[src/rtl/jtkiwi_pkg.sv]
// Shared definitions for the shared-RAM arbiter.
//   shr_state_t : arbiter FSM state encoding
//   PORT_MAIN / PORT_SUB : requester index used for grant and priority
//   rr_pick()   : round-robin choice between the two requesters
package jtkiwi_pkg;

  typedef enum logic [1:0] {
    ST_IDLE   = 2'd0,
    ST_ACCESS = 2'd1,
    ST_DONE   = 2'd2
  } shr_state_t;

  localparam logic PORT_MAIN = 1'b0;
  localparam logic PORT_SUB  = 1'b1;

  // With both ports eligible the priority pointer decides; otherwise the
  // single eligible port wins whatever the pointer says.
  function automatic logic rr_pick(input logic elig_m, input logic elig_s,
                                   input logic prio);
    if (elig_m && elig_s) return prio;
    return elig_s ? PORT_SUB : PORT_MAIN;
  endfunction

endpackage

[src/rtl/jtkiwi_shr_port.sv]
// Per-requester response logic for the shared-RAM arbiter.
//   clk, rstn    : clock, asynchronous active-low reset
//   i_cs         : requester chip select
//   i_done       : completion strobe from the arbiter (DONE, granted, cs high)
//   i_ram_dout   : RAM read data, valid while i_done is high
//   o_dout, o_ok : registered read data and one-cycle acknowledge
//   o_served     : set with o_ok, cleared when cs is sampled low; blocks a
//                  second access within one cs assertion
module jtkiwi_shr_port #(
  parameter int DW = 8
) (
  input  logic          clk,
  input  logic          rstn,
  input  logic          i_cs,
  input  logic          i_done,
  input  logic [DW-1:0] i_ram_dout,
  output logic [DW-1:0] o_dout,
  output logic          o_ok,
  output logic          o_served
);

  logic [DW-1:0] r_dout;
  logic          r_ok;
  logic          r_served;

  always_ff @(posedge clk or negedge rstn) begin
    if (!rstn) begin
      r_dout   <= '0;
      r_ok     <= 1'b0;
      r_served <= 1'b0;
    end else begin
      r_ok <= i_done;
      if (i_done) r_dout <= i_ram_dout;
      if (!i_cs)       r_served <= 1'b0;
      else if (i_done) r_served <= 1'b1;
    end
  end

  assign o_dout   = r_dout;
  assign o_ok     = r_ok;
  assign o_served = r_served;

endmodule

[src/rtl/jtkiwi_shr_arb.sv]
// Two-requester arbiter for a synchronous shared RAM (1-cycle read latency).
//   clk, rstn                         : clock, asynchronous active-low reset
//   m_cs/m_we/m_addr/m_din/m_dout/m_ok : main CPU port
//   s_cs/s_we/s_addr/s_din/s_dout/s_ok : sub CPU port
//   ram_addr/ram_din/ram_we, ram_dout  : RAM interface
//
// state     | meaning
// ----------+-----------------------------------------------------------
// ST_IDLE   | pick an eligible requester, register its addr/din/we
// ST_ACCESS | ram_we driven for this single cycle; RAM samples address
// ST_DONE   | ram_dout valid; granted port captures it and pulses ok
module jtkiwi_shr_arb
  import jtkiwi_pkg::*;
#(
  parameter int AW = 13,
  parameter int DW = 8
) (
  input  logic          clk,
  input  logic          rstn,
  input  logic          m_cs,
  input  logic          m_we,
  input  logic [AW-1:0] m_addr,
  input  logic [DW-1:0] m_din,
  output logic [DW-1:0] m_dout,
  output logic          m_ok,
  input  logic          s_cs,
  input  logic          s_we,
  input  logic [AW-1:0] s_addr,
  input  logic [DW-1:0] s_din,
  output logic [DW-1:0] s_dout,
  output logic          s_ok,
  output logic [AW-1:0] ram_addr,
  output logic [DW-1:0] ram_din,
  output logic          ram_we,
  input  logic [DW-1:0] ram_dout
);

  shr_state_t r_state, w_state_nxt;
  logic       r_gnt;
  logic       r_prio;
  logic       w_served_m, w_served_s;
  logic       w_elig_m, w_elig_s;
  logic       w_pick, w_grant, w_gnt_cs;
  logic       w_done_m, w_done_s;

  assign w_elig_m = m_cs & ~w_served_m;
  assign w_elig_s = s_cs & ~w_served_s;
  assign w_pick   = rr_pick(w_elig_m, w_elig_s, r_prio);
  assign w_gnt_cs = (r_gnt == PORT_SUB) ? s_cs : m_cs;

  always_ff @(posedge clk or negedge rstn) begin
    if (!rstn) r_state <= ST_IDLE;
    else       r_state <= w_state_nxt;
  end

  // A granted port dropping cs in ACCESS or DONE aborts the transaction:
  // back to IDLE without a completion strobe.
  always_comb begin
    w_state_nxt = r_state;
    w_grant     = 1'b0;
    w_done_m    = 1'b0;
    w_done_s    = 1'b0;
    case (r_state)
      ST_IDLE: begin
        if (w_elig_m || w_elig_s) begin
          w_grant     = 1'b1;
          w_state_nxt = ST_ACCESS;
        end
      end
      ST_ACCESS: w_state_nxt = w_gnt_cs ? ST_DONE : ST_IDLE;
      ST_DONE: begin
        w_state_nxt = ST_IDLE;
        w_done_m    = w_gnt_cs & (r_gnt == PORT_MAIN);
        w_done_s    = w_gnt_cs & (r_gnt == PORT_SUB);
      end
      default: w_state_nxt = ST_IDLE;
    endcase
  end

  // The priority pointer only moves on a contended grant, so a lone access
  // in between does not change who wins the next tie.
  always_ff @(posedge clk or negedge rstn) begin
    if (!rstn) begin
      r_gnt    <= PORT_MAIN;
      r_prio   <= PORT_MAIN;
      ram_addr <= '0;
      ram_din  <= '0;
      ram_we   <= 1'b0;
    end else if (w_grant) begin
      r_gnt    <= w_pick;
      ram_addr <= (w_pick == PORT_SUB) ? s_addr : m_addr;
      ram_din  <= (w_pick == PORT_SUB) ? s_din  : m_din;
      ram_we   <= (w_pick == PORT_SUB) ? s_we   : m_we;
      if (w_elig_m && w_elig_s) r_prio <= ~w_pick;
    end else begin
      ram_we <= 1'b0;
    end
  end

  jtkiwi_shr_port #(.DW(DW)) u_port_main (
    .clk        (clk),
    .rstn       (rstn),
    .i_cs       (m_cs),
    .i_done     (w_done_m),
    .i_ram_dout (ram_dout),
    .o_dout     (m_dout),
    .o_ok       (m_ok),
    .o_served   (w_served_m)
  );

  jtkiwi_shr_port #(.DW(DW)) u_port_sub (
    .clk        (clk),
    .rstn       (rstn),
    .i_cs       (s_cs),
    .i_done     (w_done_s),
    .i_ram_dout (ram_dout),
    .o_dout     (s_dout),
    .o_ok       (s_ok),
    .o_served   (w_served_s)
  );

endmodule
[config.mk]
export PLATFORM = ihp-sg13g2
export DESIGN_NAME = jtkiwi_shr_arb
export DESIGN_NICKNAME = d
export VERILOG_FILES = /design/src/rtl/jtkiwi_pkg.sv /design/src/rtl/jtkiwi_shr_port.sv /design/src/rtl/jtkiwi_shr_arb.sv
export SDC_FILE = /design/constraint.sdc
export NUM_CORES = 1
export LEC_CHECK = 0
export ABC_AREA = 1
export BUFFER_PORTS_ARGS = -buffer_cell sg13g2_buf_2
export CAP_MARGIN = 25
export CORE_MARGIN = 20
export CORE_UTILIZATION = 54
export CTS_BUF_LIST = sg13g2_buf_8 sg13g2_buf_16
export DETAILED_ROUTE_END_ITERATION = 6
export PLACE_DENSITY = 0.93
export SLEW_MARGIN = 10
export SYNTH_ARGS = -nofsm -noshare
export SYNTH_HDL_FRONTEND = slang
export SYNTH_SLANG_ARGS = --single-unit
[constraint.sdc]
create_clock -name clk -period 1.5 [get_ports clk]
set_input_delay 0.075 -clock clk [delete_from_list [all_inputs] [get_ports clk]]
set_output_delay 0.075 -clock clk [all_outputs]
set_load 0.01 [all_outputs]
==> results.cfg <==
[synthesis]
synthXorXnorAreaFrac_pct = 0.339
syn_avg_cell_area_sq_um = 15.4
ys_warn_count = 1
synth-seq-cells = 46
netlist_instances = 278
synth_fp_nets = 334
synthSimpleGateAreaFrac_pct = 27.4
syn-cell-area_sq_um = 4280
synth_comb_area_leader = simple AND/OR/NAND/NOR gates
synth_area_leaders = dfrbpq_1 53%, nand2_1 10%, nand3_1 9.7%, inv_1 7.1%, nand2_2 5.3%
synth_largest_area_cell = dfrbpq_1
synth_seq_area_share_pct = 52.6
synth-compound-area-share_pct = 4.66
synth.area.mux_share_pct = 0
synth.distinct_cells = 19
synth_top_cell_area_share_pct = 52.6

[global_route]
grt_overflow = 0
grt.total_usage_pct = 7.68
grt_first_pass_wirelength_um = 14000
grt_max_degree = 9
first_global_vias = 2172
antenna_found_initial = 0

[power]
clockPowerShare_pct = 15.4
p_comb_share_pct = 29.2
sw_frac_of_total_pct = 26.9
p_leak_nw = 170
powerDensity_nw_per_um2 = 915
total_power_mw = 4.79
pwr-share-seq_pct = 55.5
ir_worst_vdd_mv = 5.32
internal_power_mw = 3.50
power.net_switching_mw = 1.29

[die]
start_util_pct = 58.0
die-area_sq_um = 16700
core_area_sq_um = 7380
nWellTaps = 0
die_x_um = 129
rows = 22
ios = 96
die_h_um = 129

[sta]
drv_fanout = 0
fmax_mhz = 812
maxSlewViolCount = 0
final.setup.worst_slack_ns = 0.268
clock_skew_ns = 0.00290
max_slew_margin_pct = 89.2
finalHoldViolCount = 0
worst_slew_pin_slew_ns = 0.270
finalCriticalPeriod_ns = 1.23
fin_crit_sh_pct = 82.1
rsz0062_at_grt = no
setup_tns_ns = 0
setup_viol = 0

[critical_path]
endpoint = ram_addr[0]
cp_top_family = simple AND/OR/NAND/NOR gates
start_kind = flip-flop
crit_path_cell_trace = nor2_1 -> nor2_2 -> nor2b_2 -> buf_1 -> buf_1 -> nand3_1 -> nand2_1
cp_slowest_cell = nor2b_2
crit_path_max_incr_delay_ns = 0.19
crit_start = u_port_main.o_served
r2r_start = u_port_main.o_served
cp_common_cell = buf_1
reg2reg_to = ram_addr[0]
cp.buffers_inverters = 2
cp-end-kind = flip-flop
cp_max_fo = 8
r2r_cells = 7
required_ns = 1.55
worst-setup-path-type = reg2reg
r2r_setup_slack_ns = 0.27
cp_num_cells = 7
critPathArrivalTime_ns = 1.28

[routing]
drc = 0
wl_per_cell_um = 23.5
drt_iter0_markers = 110
via_count = 2015
drt-total-wl_um = 9220
via_per_inst = 5.13
ant_nets = 0
first_pass_iters = 4

[layout]
layout.nets = 449
final_cells = 393
diodes = 0
layout-drive-gt1-share_pct = 33.3
area_growth_pct = 22.2
layout_commonest_cell = buf_2
final_cell_mix = 95 x buf_2, 61 x nand2_1, 58 x inv_1, 46 x nand3_1, 46 x dfrbpq_1

[clocking]
clock_path_buffers = 2
clock-sinks = 46
cts_buffers = 9
ctsHoldBuffers = 0
cts_tree = built
post_cts_resized = 0
clk_pin_slew_ns = 0.03
clock_latency_ns = 0.17
cts_root_buf = buf_8
ctsHtreeMaxLevel = 3
cts_setup_buffers = 0

[placed_design]
dp_hpwl_um = 7550
pre_cts_ws_ns = 0.285
dp.cells = 382
gp_congestion = 0.537
numPortBuffers = 95

[outcome]
status = completed

[run]
maxCapViolCount = 0

[worst_hold_path]
hp-class = in2reg
## power groups by stage
stage                     sequential (mW)  clock [mW]  combinational, mW
final                                2.66       0.736               1.40
after global placement               2.65           0               1.35
after CTS                            2.66       0.746               1.42
after detailed placement             2.67           0               1.40
after floorplan                      2.73           0              0.943
after global routing                 2.69       0.786               1.55
## per-stage QoR
stage / hold slack [ns] / area, sq um / util (%)
4_1_cts: 0.0838 / 5230 / 70.9
5_1_grt: 0.0829 / 5230 / 70.9
3_3_place_gp: 0.258 / 5010 / 67.8
6_report: 0.0890 / 5230 / 70.9
3_5_place_dp: 0.265 / 5010 / 67.8
2_1_floorplan: 0.172 / 4280 / -
## Yosys cell counts
master    number
a21o_1         1
buf_8          2
xnor2_1        1
o21ai_1       17
nand2_2       21
a21oi_2        1
inv_1         56
dfrbpq_1      46
nand3_1       46
nor3_1         1
buf_1          1
inv_8          1
nor2b_2        3
a21oi_1        2
nand2_1       61
nor2_2         1
buf_16         4
nor2_1         4
buf_2          9
## cell type report
type | instances | area (sq um)
repair buffers | 120 | 1040
fillers | 354 | 2150
multi-input cells | 159 | 1390
flip-flops and latches | 46 | 2250
clock inverters | 2 | 10.9
clock buffers | 9 | 212
inverters | 57 | 323
## worst min-delay path by stage
| stage | startpoint | endpoint | slack [ns] | cells after the start |
|---|---|---|---|---|
| CTS | m_we | ram_we | 0.08 | 3 |
| finish | m_we | ram_we | 0.09 | 3 |
| floorplan | rstn | r_gnt | 0.17 | 0 |
| detailed placement | r_state[1] | r_state[1] | 0.27 | 1 |
| global placement | r_state[1] | r_state[1] | 0.26 | 1 |
| global route | s_we | ram_we | 0.08 | 3 |
## worst reg2reg max path, stage by stage, from the launching register on
cell,delay (ns)
dfrbpq_1,0.18
nor2_1,0.12
nor2_2,0.07
nor2b_2,0.19
buf_1,0.17
buf_1,0.19
nand3_1,0.15
nand2_1,0.05
## state kept, by name (all words and copies together), names as in the netlist
name / flops
ram_din: 8
u_port_main.o_served: 1
r_prio: 1
u_port_main.o_ok: 1
u_port_sub.o_dout: 8
ram_we: 1
u_port_sub.o_ok: 1
u_port_sub.o_served: 1
ram_addr: 13
r_state: 2
r_gnt: 1
u_port_main.o_dout: 8
## per-layer routing
metal,routed length (um),global-route usage (%),up-vias
Metal3,4030,12.0,36
Metal5,4,0,-
Metal2,4940,19.7,867
Metal1,-,-,1108
Metal4,247,0,4
## kinds of logic after synthesis
| family | count (synthesis) |
|---|---|
| simple gates | 137 |
| compound gates | 21 |
| buf+inv | 73 |
| flops | 46 |
| xor+xnor | 1 |
No activity file was read; power rests on OpenSTA's default activity.
